--- src/rtl/req_pend4_if.sv ---
// Request/acknowledge/mask bus between the pending-request block and its environment.
interface req_pend4_if;
    logic       R0, R1, R2, R3;
    logic       MLD;
    logic [3:0] MD;
    logic       ACK;
    logic       AY1, AY0;
    logic       CLR;
    logic       I0, I1, I2, I3;
    logic       OVF;

    modport master (
        output R0, R1, R2, R3, MLD, MD, ACK, AY1, AY0, CLR,
        input  I0, I1, I2, I3, OVF
    );

    modport slave (
        input  R0, R1, R2, R3, MLD, MD, ACK, AY1, AY0, CLR,
        output I0, I1, I2, I3, OVF
    );
endinterface

--- src/rtl/req_pend4.sv ---
// Four-channel rising-edge request latch with mask, acknowledge and sticky overflow.
// Optional macro REQ_SYNC_EN inserts a 2-flop synchroniser on each request line.
module req_pend4 (
    input  logic       clk,
    input  logic       rst_n,
    req_pend4_if.slave bus
);
    logic [3:0] r_raw;
    logic [3:0] r_smp;
    logic [3:0] s_q, s_d;
    logic [3:0] p_q, p_d;
    logic [3:0] m_q, m_d;
    logic       ovf_q, ovf_d;
    logic [3:0] rise;
    logic [3:0] ack_vec;
    logic [3:0] pend_vis;

    assign r_raw = {bus.R3, bus.R2, bus.R1, bus.R0};

`ifdef REQ_SYNC_EN
    logic [3:0] sync1_q, sync2_q;

    always_ff @(posedge clk or negedge rst_n) begin
        if (!rst_n) begin
            sync1_q <= '0;
            sync2_q <= '0;
        end else begin
            sync1_q <= r_raw;
            sync2_q <= sync1_q;
        end
    end

    assign r_smp = sync2_q;
`else
    assign r_smp = r_raw;
`endif

    always_comb begin
        ack_vec = '0;
        if (bus.ACK) begin
            ack_vec[{bus.AY1, bus.AY0}] = 1'b1;
        end

        rise = r_smp & ~s_q;
        s_d  = r_smp;
        m_d  = bus.MLD ? bus.MD : m_q;

        // A fresh edge wins over a same-cycle acknowledge; CLR beats both.
        if (bus.CLR) begin
            p_d   = '0;
            ovf_d = 1'b0;
        end else begin
            p_d   = (p_q & ~ack_vec) | rise;
            ovf_d = ovf_q | (|(rise & p_q & ~ack_vec));
        end
    end

    always_ff @(posedge clk or negedge rst_n) begin
        if (!rst_n) begin
            s_q   <= '0;
            p_q   <= '0;
            m_q   <= '0;
            ovf_q <= 1'b0;
        end else begin
            s_q   <= s_d;
            p_q   <= p_d;
            m_q   <= m_d;
            ovf_q <= ovf_d;
        end
    end

    assign pend_vis = p_q & ~m_q;
    assign bus.I0   = pend_vis[0];
    assign bus.I1   = pend_vis[1];
    assign bus.I2   = pend_vis[2];
    assign bus.I3   = pend_vis[3];
    assign bus.OVF  = ovf_q;
endmodule
--- src/flat_wrapper.sv ---
// flat-port wrapper written by rule: the top's interface ports become plain ports
module req_pend4_flat 
  (clk, rst_n, bus_R0, bus_R1, bus_R2, bus_R3, bus_MLD, bus_MD, bus_ACK, bus_AY1, bus_AY0, bus_CLR, bus_I0, bus_I1, bus_I2, bus_I3, bus_OVF);
  req_pend4_if bus_i ();
  input  logic clk;
  input  logic rst_n;
  input wire logic [$bits(bus_i.R0)-1:0] bus_R0;
  input wire logic [$bits(bus_i.R1)-1:0] bus_R1;
  input wire logic [$bits(bus_i.R2)-1:0] bus_R2;
  input wire logic [$bits(bus_i.R3)-1:0] bus_R3;
  input wire logic [$bits(bus_i.MLD)-1:0] bus_MLD;
  input wire logic [$bits(bus_i.MD)-1:0] bus_MD;
  input wire logic [$bits(bus_i.ACK)-1:0] bus_ACK;
  input wire logic [$bits(bus_i.AY1)-1:0] bus_AY1;
  input wire logic [$bits(bus_i.AY0)-1:0] bus_AY0;
  input wire logic [$bits(bus_i.CLR)-1:0] bus_CLR;
  output wire logic [$bits(bus_i.I0)-1:0] bus_I0;
  output wire logic [$bits(bus_i.I1)-1:0] bus_I1;
  output wire logic [$bits(bus_i.I2)-1:0] bus_I2;
  output wire logic [$bits(bus_i.I3)-1:0] bus_I3;
  output wire logic [$bits(bus_i.OVF)-1:0] bus_OVF;
  assign bus_i.R0 = bus_R0;
  assign bus_i.R1 = bus_R1;
  assign bus_i.R2 = bus_R2;
  assign bus_i.R3 = bus_R3;
  assign bus_i.MLD = bus_MLD;
  assign bus_i.MD = bus_MD;
  assign bus_i.ACK = bus_ACK;
  assign bus_i.AY1 = bus_AY1;
  assign bus_i.AY0 = bus_AY0;
  assign bus_i.CLR = bus_CLR;
  assign bus_I0 = bus_i.I0;
  assign bus_I1 = bus_i.I1;
  assign bus_I2 = bus_i.I2;
  assign bus_I3 = bus_i.I3;
  assign bus_OVF = bus_i.OVF;
  req_pend4 u_core (.clk(clk), .rst_n(rst_n), .bus(bus_i));
endmodule
--- config.mk ---
export PLATFORM = ihp-sg13g2
export DESIGN_NAME = req_pend4_flat
export DESIGN_NICKNAME = d
export VERILOG_FILES = /design/src/rtl/req_pend4_if.sv /design/src/rtl/req_pend4.sv /design/src/flat_wrapper.sv
export SDC_FILE = /design/constraint.sdc
export NUM_CORES = 1
export LEC_CHECK = 0
export BUFFER_PORTS_ARGS = -buffer_cell sg13g2_buf_1
export CAP_MARGIN = 0
export CORE_AREA = 20 20 83 86
export DETAILED_ROUTE_END_ITERATION = 7
export DIE_AREA = 0 0 103 106
export HOLD_SLACK_MARGIN = 0.12
export PLACE_DENSITY = 0.56
export REMOVE_ABC_BUFFERS = 1
export SETUP_SLACK_MARGIN = 0.1
export SLEW_MARGIN = 40
export SYNTH_ARGS = -nofsm -noshare
export SYNTH_HDL_FRONTEND = slang
export SYNTH_SLANG_ARGS = --single-unit
--- constraint.sdc ---
create_clock -name clk -period 0.8 [get_ports clk]
set_input_delay 0.16 -clock clk [delete_from_list [all_inputs] [get_ports clk]]
set_output_delay 0.16 -clock clk [all_outputs]
set_load 0.005 [all_outputs]
* Word-level counts from Yosys, hierarchy flattened
Index checks and enable logic that the tools add are counted.
** Word-level totals
- Word-level logic and storage cells :: 23
- Input bits :: 15
- Register bits :: 13
** Cells by class
- Order comparisons :: 2
- Muxes and demuxes :: 5
- Reduce and logical (&&, ||, !) cells :: 2
- Bitwise operators :: 10
** Operators with widths (number)
- 4-bit AND :: 5
- 4-bit inverter :: 3
- 4-bit 2-to-1 mux :: 2
- 4-bit bitwise OR :: 1
- 4-bit OR reduction :: 1
- 2-bit by 3-bit less-than comparator with 1-bit output (second input constant) :: 1
- 1-bit demux with 2-bit select :: 1
- 2-bit by 1-bit greater-or-equal comparator with 1-bit output (second input constant) :: 1
- 1-bit 2-to-1 mux :: 2
- 1-bit logical AND :: 1
- 1-bit bitwise OR :: 1

* Depth between registers and ports, before layout
Gate-level depths: netlist of the first run.
- Word-level depth :: 10
- Gate-level depth with buffers :: 4

* Least setup slack after synthesis of the first run
OpenSTA, ideal clock, no wires.
- Kind :: input port to flip-flop
- Start point :: in bus_ACK
- End point :: reg u_core.ovf_q (netlist: u_core.bus.OVF)
- Data arrival time :: 0.532 ns
- Buffers on the path :: 0
- Cell stages on the path :: 4
- Setup time :: 0.127 ns
- Setup slack :: 0.141 ns
- Cells stage by stage :: nor2b_2 a21oi_1 a221oi_1 a21oi_1
** Between the ends
- Longest elaborated chain between the ends :: 6
** Ends and longest elaborated chain
- from (decl) :: line flat_wrapper.sv:13 : input wire logic [$bits(bus_i.ACK)-1:0] bus_ACK;
- 4-bit 2-to-1 mux :: line req_pend4.sv:40 : if (bus.ACK) begin
- 4-bit inverter :: line req_pend4.sv:54 : ovf_d = ovf_q | (|(rise & p_q & ~ack_vec));
- 4-bit AND :: line req_pend4.sv:54
- 4-bit OR reduction :: line req_pend4.sv:54
- 1-bit bitwise OR :: line req_pend4.sv:54
- 1-bit 2-to-1 mux :: line req_pend4.sv:49 : if (bus.CLR) begin
- net u_core.ovf_d :: line req_pend4.sv:13 : logic ovf_q, ovf_d;
- to (signal assigned) :: line req_pend4.sv:68 : ovf_q <= ovf_d;
- to (decl) :: line req_pend4.sv:13
The timed path passes the listed nets, and every way through them passes these cells.
A chain may end at the register's enable or synchronous reset.

* Final worst setup path of the first run
- Start point :: reg u_core.p_q[3]
- End point :: out bus_I3
** Between the ends
- Longest elaborated chain between the ends :: 1
** Ends and longest elaborated chain
- from (decl) :: line req_pend4.sv:11 : logic [3:0] p_q, p_d;
- from (signal assigned) :: line req_pend4.sv:66 : p_q <= p_d;
- 4-bit AND :: line req_pend4.sv:72 : assign pend_vis = p_q & ~m_q;
- to (decl) :: line flat_wrapper.sv:20 : output wire logic [$bits(bus_i.I3)-1:0] bus_I3;
No other way between the ends.

==> results of run 1 <==
layer usage:
| layer | vias to the layer above | track usage [%] |
|---|---|---|
| Metal1 | 236 | - |
| Metal2 | 186 | 7.13 |
| Metal3 | 0 | 4.18 |
| Metal4 | 0 | 0 |
| Metal5 | - | 0 |
area by class of cell:
type | count | area share [%]
clock buffer | 3 | 2.07
timing repair buffer | 30 | 21.4
sequential | 13 | 48.8
clock inverter | 1 | 0.415
multi-input combinational | 29 | 25.4
inverter | 4 | 1.80
how the worst max path moves through the flow:
| stage | startpoint | to | cells after the start | slack (ns) |
|---|---|---|---|---|
| finish | u_core.p_q[3] | bus_I3 | 2 | 0.08 |
| global route | u_core.p_q[3] | bus_I3 | 2 | 0.04 |
| global placement | bus_ACK | u_core.bus.OVF | 5 | 0.02 |
| CTS | u_core.p_q[2] | bus_I2 | 2 | 0.07 |
| floorplan | bus_ACK | u_core.bus.OVF | 4 | 0.14 |
| detailed placement | bus_ACK | u_core.bus.OVF | 5 | -0.02 |
Yosys cell counts:
library cell	instances	area [um2]
nand3b_1	1	12.7
nor2b_1	5	45.4
a21oi_1	3	27.2
and2_1	2	18.1
nand2_1	1	7.26
nand3_1	1	9.07
dfrbpq_1	13	637
mux2_1	4	72.6
a22oi_1	2	21.7
nor2b_2	1	12.7
nor2_1	6	43.5
nand4_1	2	21.8
a221oi_1	1	14.5
inv_1	4	21.8
sequential cells by signal (all words and copies together), names as in the netlist:
register,cells
u_core.p_q,4
u_core.s_q,4
u_core.bus.OVF,1
u_core.m_q,4
kinds of logic after synthesis:
group,share of synthesized area (%)
flops,66.0
compound gates,6.57
simple gates,17.7
mux,7.52
buf+inv,2.26
power breakdown:
group          internal, uW  switching [uW]
combinational          72.9            52.6
clock                  79.3             137
sequential              912            14.8
total                  1060             204
timing repair:
| item | in CTS | in global routing |
|---|---|---|
| gates resized for setup | 5 | 11 |
| pin swaps | 1 | 2 |
| hold buffers | 4 | 0 |
| endpoints found under the hold margin | 4 | 0 |
| endpoints found under the setup margin | 4 | 6 |
| cloned | 0 | 0 |
| setup buffers | 4 | 1 |
critical path, stage by stage, from the launching register on:
cell and delay (ns):
dfrbpq_2 0.21, nor2b_2 0.09, buf_2 0.08
metrics by stage:
stage                     power (uW)  area [um2]  utilization, %  TNS (ns)
after floorplan                  980         965               -         0
after global placement          1030        1130            30.0         0
after detailed placement        1040        1130            30.0   -0.0202
after CTS                       1260        1270            33.7         0
after global routing            1310        1310            34.8         0
final                           1270        1310            34.8         0
==> results.yml, run 1 <==
drt:
  drt-pass1-iter-count: 4
  metal3_length_um: 921
  viasPerCell: 5.28
  drt_iter0_drc: 22
  top_layer: "Metal3"
  wl_metal2_um: 1050
  drcViolationCount: 0
  num_vias: 422
  route.metal4.wl_um: 0
  postRouteAntennaNets: 0
  avgRoutedWirePerCell_um: 24.7
  routed_wl_um: 1970
critical_path:
  critPathMaxFanout: 2
  worst_ep_arrival_time_ns: 0.56
  required_ns: 0.64
  r2r_cells: 5
  worst-r2r-setup-slack_ns: 0.11
  r2r-end: "u_core.bus.OVF"
  worstSetupPathType: "reg2out"
  r2r_start: "u_core.p_q[0]"
  end_kind: "output pin"
  critPathLaunchType: "flip-flop"
yosys:
  syn_inst: 46
  yosys_warnings: 1
  yosysUniqueCellTypes: 14
  avgSynthCellArea_um2: 21.0
  syn-cell-area_um2: 965
  yosysSeqAreaShare_pct: 66.0
  ys_seq_elements: 13
min_path:
  min_from: "bus_MD[0]"
  min_path_cells: 2
  hold_end: "u_core.m_q[0]"
  hold_class: "in2reg"
layout:
  area_growth_pct: 35.9
  drive_gt1_share_pct: 26.3
  regArea_um2: 640
  fin_cells: 80
  fin_nets: 96
  final_common_cell: "buf_1"
  diodes: 0
  final_cell_mix: "buf_1 (19), dfrbpq_1 (11), buf_2 (9)"
  nFillCells: 253
  multiInputGateArea_um2: 334
timing:
  drv_slew: 0
  worst_slew_margin_rel_pct: 92.9
  setup_viol: 0
  holdWs_ns: 0.164
  rsz0062_at_grt: "yes"
  period_share_pct: 89.5
  fin_skew_ns: 0.00393
  fin_crit_ns: 0.716
  worst_pin_slew_ns: 0.179
  drv_fanout: 0
  hold_violations: 0
  worst_slack_ns: 0.0838
  clock.fmax_mhz: 1400
grt:
  grt_pass1_wl_um: 3120
  antenna_found_initial: 0
  first_global_vias: 473
  grt_max_degree: 8
  grt_use_total_pct: 2.72
  grt_overflow_total: 0
floorplanning:
  core_um2: 3770
  fp.dieArea_um2: 10900
  die_h_um: 106
  well_tap_count: 0
  pin_count: 20
  start_util_pct: 25.6
  num_rows: 16
  die-width_um: 103
clock_network:
  ctsHtreeMaxLevel: 1
  clk_path_buf_depth: 2
  clkTransAtPathRegs_ns: 0.08
  cts_num_sinks: 13
  cts_tree: "done"
  insertion_delay_ns: 0.18
  cts_buffers: 3
  cts_root_buf: "buf_2"
placement:
  place_ws_ns: -0.0202
  place_inst: 67
  dp_hpwl_um: 1580
  portBuffers: 19
  gp_congestion: 0.494
power_and_ir_drop:
  vdd_ir_drop_max_mv: 5.64
  power.density_nw_per_um2: 967
  p_leak_uw: 0.159
run_status:
  status: "finished, final reports clean"
job:
  maxCapViolCount: 0
No activity file was read; power rests on OpenSTA's default activity.
==> inputs of run 2 (changes only) <==
--- a/config.mk
+++ b/config.mk
@@ -11,6 +11,7 @@
 export DETAILED_ROUTE_END_ITERATION = 7
 export DIE_AREA = 0 0 103 106
 export HOLD_SLACK_MARGIN = 0.12
+export MAX_ROUTING_LAYER = Metal4
 export PLACE_DENSITY = 0.56
 export REMOVE_ABC_BUFFERS = 1
 export SETUP_SLACK_MARGIN = 0.1
==> run 2 against run 1 <==
Non-clock buffer count stayed put. Worst hold slack better by 0.0011 ns. Largest power group unchanged. Sequential share of layout area stayed put. Critical endpoint unchanged. Critical path type unchanged. Die area stayed put. First-iteration DRC count is 4.5% higher.
==> results.yml, run 2 (synthesis gave the netlist of run 1 again) <==
run_status:
  status: "finished, final reports clean"
drt:
  postRouteAntennaNets: 0
  drt_iter0_drc: 23
  num_vias: 422
  viasPerCell: 5.28
  avgRoutedWirePerCell_um: 24.6
  drt-pass1-iter-count: 4
  drcViolationCount: 0
  routed_wl_um: 1970
timing:
  worst_slew_margin_rel_pct: 92.7
  worst_pin_slew_ns: 0.183
  rsz0062_at_grt: "yes"
  period_share_pct: 89.6
  hold_violations: 0
  fin_skew_ns: 0.00518
  drv_slew: 0
  drv_fanout: 0
  setup_viol: 0
  clock.fmax_mhz: 1400
  fin_crit_ns: 0.717
layout:
  fin_nets: 96
  area_growth_pct: 35.9
  fin_cells: 80
  final_util_pct: 34.8
  drive_gt1_share_pct: 26.3
  top_regs: "u_core.m_q (4), u_core.p_q (4), u_core.s_q (4)"
  diodes: 0
  final_common_cell: "buf_1"
  final_cell_mix: "buf_1 (19), dfrbpq_1 (11), buf_2 (9)"
clock_network:
  insertion_delay_ns: 0.18
  ctsHtreeMaxLevel: 1
  clk_path_buf_depth: 2
  clkTransAtPathRegs_ns: 0.08
  cts_buffers: 3
  cts_root_buf: "buf_2"
  cts_tree: "done"
  cts_num_sinks: 13
min_path:
  min_path_cells: 2
  hold_class: "in2reg"
  hold_end: "u_core.m_q[0]"
  min_from: "bus_MD[0]"
grt:
  grt_use_total_pct: 3.83
  grt_overflow_total: 0
  antenna_found_initial: 0
  grt_pass1_wl_um: 3110
  first_global_vias: 474
  grt_max_degree: 8
floorplanning:
  fp.dieArea_um2: 10900
  core_um2: 3770
  die-width_um: 103
  start_util_pct: 25.6
  num_rows: 16
  die_h_um: 106
  well_tap_count: 0
  pin_count: 20
placement:
  place_inst: 67
  gp_congestion: 0.608
  dp_hpwl_um: 1580
  portBuffers: 19
power_and_ir_drop:
  p_sw_uw: 203
  total_power_uw: 1270
  vdd_ir_drop_max_mv: 5.66
  p_leak_uw: 0.159
  pwr-share-seq_pct: 73.1
  swShare_pct: 16.0
  p_clk_share_pct: 17.0
  power.internal_uw: 1060
  power.density_nw_per_um2: 967
  combPwrFrac_pct: 9.9
critical_path:
  critPathMaxFanout: 2
  end_kind: "output pin"
  critPathLaunchType: "flip-flop"
  r2r_start: "u_core.p_q[0]"
  worst_ep_arrival_time_ns: 0.56
  r2r-end: "u_core.bus.OVF"
  required_ns: 0.64
  r2r_cells: 5
  crit_path_start: "u_core.p_q[3]"
  worst-r2r-setup-slack_ns: 0.11
  worstSetupPathType: "reg2out"
job:
  maxCapViolCount: 0
-- run 2: power groups by stage --
| stage | combinational, uW | clock (uW) | sequential [uW] |
|---|---|---|---|
| detailed placement | 96.2 | 0 | 941 |
| global route | 139 | 248 | 928 |
| finish | 125 | 215 | 927 |
| floorplan | 43.3 | 0 | 937 |
| global placement | 93.5 | 0 | 940 |
| CTS | 115 | 223 | 926 |
-- run 2: routing by layer --
| metal | wire [um] | global-route usage, % |
|---|---|---|
| Metal2 | 1060 | 7.22 |
| Metal3 | 910 | 4.15 |
| Metal4 | 0 | 0 |
| Metal5 | 0 | - |
-- run 2: what timing repair did --
item | 4_1_cts | 5_1_grt
pin swaps | 1 | 2
endpoints found under the setup margin | 4 | 6
cloned | 0 | 0
setup buffers | 4 | 1
hold buffers | 4 | 0
hold endpoints to repair | 4 | 0
resized for setup | 5 | 11
-- run 2: how the worst max path moves through the flow --
stage	cells after the start	to
3_5_place_dp	5	u_core.bus.OVF
2_1_floorplan	4	u_core.bus.OVF
5_1_grt	2	bus_I3
6_report	2	bus_I3
4_1_cts	2	bus_I2
3_3_place_gp	5	u_core.bus.OVF
-- run 2: area by class of cell --
type                    count  area, um2
inverters                   4       23.6
flip-flops and latches     13        640
repair buffers             30        281
clock inverters             1       5.44
fillers                   253       2460
multi-input cells          29        334
clock buffers               3       27.2
-- run 2: critical path, cell delays in order (launching register included) --
cell,delay [ns]
dfrbpq_2,0.21
nor2b_2,0.09
buf_2,0.08
-- run 2: stage by stage --
step	hold WS, ns	setup WS, ns	instance area, um2	setup TNS [ns]
floorplan	0.192	0.141	965	0
global placement	0.259	0.0248	1130	0
detailed placement	0.258	-0.0202	1130	-0.0202
CTS	0.164	0.0657	1270	0
global route	0.148	0.0407	1310	0
finish	0.166	0.0833	1310	0
==> inputs of run 3 (changes only) <==
--- a/config.mk
+++ b/config.mk
@@ -7,12 +7,14 @@
 export LEC_CHECK = 0
 export BUFFER_PORTS_ARGS = -buffer_cell sg13g2_buf_1
 export CAP_MARGIN = 0
+export CELL_PAD_IN_SITES_DETAIL_PLACEMENT = 0
+export CELL_PAD_IN_SITES_GLOBAL_PLACEMENT = 1
 export CORE_AREA = 20 20 83 86
 export DETAILED_ROUTE_END_ITERATION = 7
 export DIE_AREA = 0 0 103 106
 export HOLD_SLACK_MARGIN = 0.12
 export MAX_ROUTING_LAYER = Metal4
-export PLACE_DENSITY = 0.56
+export PLACE_DENSITY = 0.65
 export REMOVE_ABC_BUFFERS = 1
 export SETUP_SLACK_MARGIN = 0.1
 export SLEW_MARGIN = 40
==> run 3 against run 2 <==
Combinational power is 8% lower. Critical path type unchanged. Flip-flop and latch count stayed put. Clock power is 3% lower. Core utilization is 1.0 points lower.
==> results.yml, run 3 (synthesis gave the netlist of run 1 again) <==
timing:
  clock.fmax_mhz: 1420
  holdWs_ns: 0.172
  worst_pin_slew_ns: 0.120
  worst_slack_ns: 0.0970
  rsz0062_at_grt: "yes"
  worst_slew_margin_rel_pct: 95.2
  setup_viol: 0
  fin_skew_ns: 0.00502
  fin_crit_ns: 0.703
  hold_violations: 0
  drv_slew: 0
  drv_fanout: 0
  period_share_pct: 87.9
floorplanning:
  pin_count: 20
  well_tap_count: 0
  start_util_pct: 25.6
  fp.dieArea_um2: 10900
  num_rows: 16
  die_h_um: 106
  core_um2: 3770
  die-width_um: 103
critical_path:
  slowest_stage: "dfrbpq_2"
  slowest_delay_ns: 0.21
  critPathLaunchType: "flip-flop"
  cp_num_buf_inv: 1
  critPathTopFamily: "flip-flops"
  worst-r2r-setup-slack_ns: 0.12
  crit_path_start: "u_core.p_q[3]"
  r2r_start: "u_core.p_q[2]"
  worst_ep_arrival_time_ns: 0.54
  worstPathCellList: "nor2b_2 > buf_2"
  end_kind: "output pin"
  worstSetupPathType: "reg2out"
  required_ns: 0.64
  critPathMaxFanout: 2
clock_network:
  cts_root_buf: "buf_2"
  insertion_delay_ns: 0.17
  cts_tree: "done"
  clkTransAtPathRegs_ns: 0.08
  ctsHtreeMaxLevel: 1
  clk_path_buf_depth: 2
  cts_buffers: 3
  cts_num_sinks: 13
layout:
  final_common_cell: "buf_1"
  diodes: 0
  top_regs: "u_core.m_q (4), u_core.p_q (4), u_core.s_q (4)"
  fin_nets: 95
  drive_gt1_share_pct: 21.5
  final_cell_mix: "buf_1 (19), dfrbpq_1 (10), buf_2 (9)"
  area_growth_pct: 32.0
power_and_ir_drop:
  vdd_ir_drop_max_mv: 2.75
  p_leak_uw: 0.160
  swShare_pct: 15.2
  power.density_nw_per_um2: 980
  p_sw_uw: 190
  combPwrFrac_pct: 9.2
  total_power_uw: 1250
  p_clk_share_pct: 16.6
  power.internal_uw: 1060
  pwr-share-seq_pct: 74.2
drt:
  drt-pass1-iter-count: 2
  drt_iter0_drc: 20
  viasPerCell: 5.32
  routed_wl_um: 1880
  num_vias: 420
  avgRoutedWirePerCell_um: 23.8
  postRouteAntennaNets: 0
  drcViolationCount: 0
grt:
  first_global_vias: 480
  grt_overflow_total: 0
  grt_use_total_pct: 3.55
  grt_max_degree: 9
  grt_pass1_wl_um: 2970
  antenna_found_initial: 0
placement:
  dp_hpwl_um: 1530
  portBuffers: 19
  place_ws_ns: -0.00908
  gp_congestion: 0.586
job:
  maxCapViolCount: 0
min_path:
  min_from: "bus_MD[2]"
  hold_class: "in2reg"
run_status:
  status: "finished, final reports clean"
-- run 3: timing repair --
item                                   in CTS  in global routing
gates resized for setup                     6                  6
endpoints found under the hold margin       4                  0
pin swaps                                   0                  3
setup buffers                               3                  1
hold buffers                                4                  0
setup endpoints to repair                   4                  5
-- run 3: metal layers --
layer	share of wire (%)	GRT usage (%)	vias to the layer above	routed length [um]
Metal3	43	3.36	2	818
Metal2	56	7.36	185	1060
Metal4	0.11	0	0	2
Metal1	-	-	233	-
Metal5	0	-	-	0
-- run 3: power by group through the flow --
stage	clock network [uW]	registers (uW)	logic (uW)
2_1_floorplan	0	937	43.3
3_3_place_gp	0	940	89.8
6_report	208	926	115
3_5_place_dp	0	940	91.2
5_1_grt	233	928	128
4_1_cts	211	925	111
-- run 3: per-stage QoR --
| stage | util, % | area, um2 | cells | TNS (ns) |
|---|---|---|---|---|
| 2_1_floorplan | - | 965 | 46 | 0 |
| 3_3_place_gp | 29.7 | 1120 | 67 | 0 |
| 3_5_place_dp | 29.7 | 1120 | 67 | -0.00908 |
| 4_1_cts | 33.2 | 1250 | 78 | 0 |
| 5_1_grt | 33.8 | 1270 | 79 | 0 |
| 6_report | 33.8 | 1270 | 79 | 0 |
-- run 3: final timing paths --
| kind | to | cells after the start |
|---|---|---|
| min | u_core.m_q[2] | 2 |
| max reg2reg | u_core.bus.OVF | 4 |
| min reg2reg | u_core.m_q[2] | 1 |
| max | bus_I3 | 2 |
| min in group asynchronous | u_core.m_q[2] | 1 |
| max in group asynchronous | u_core.m_q[0] | 2 |
-- run 3: area by class of cell --
| class | instances | area (um2) |
|---|---|---|
| fill | 261 | 2500 |
| sequential | 13 | 642 |
| multi-input combinational | 29 | 318 |
| timing repair buffer | 29 | 258 |
| clock buffer | 3 | 27.2 |
| inverter | 4 | 23.6 |
| clock inverter | 1 | 5.44 |
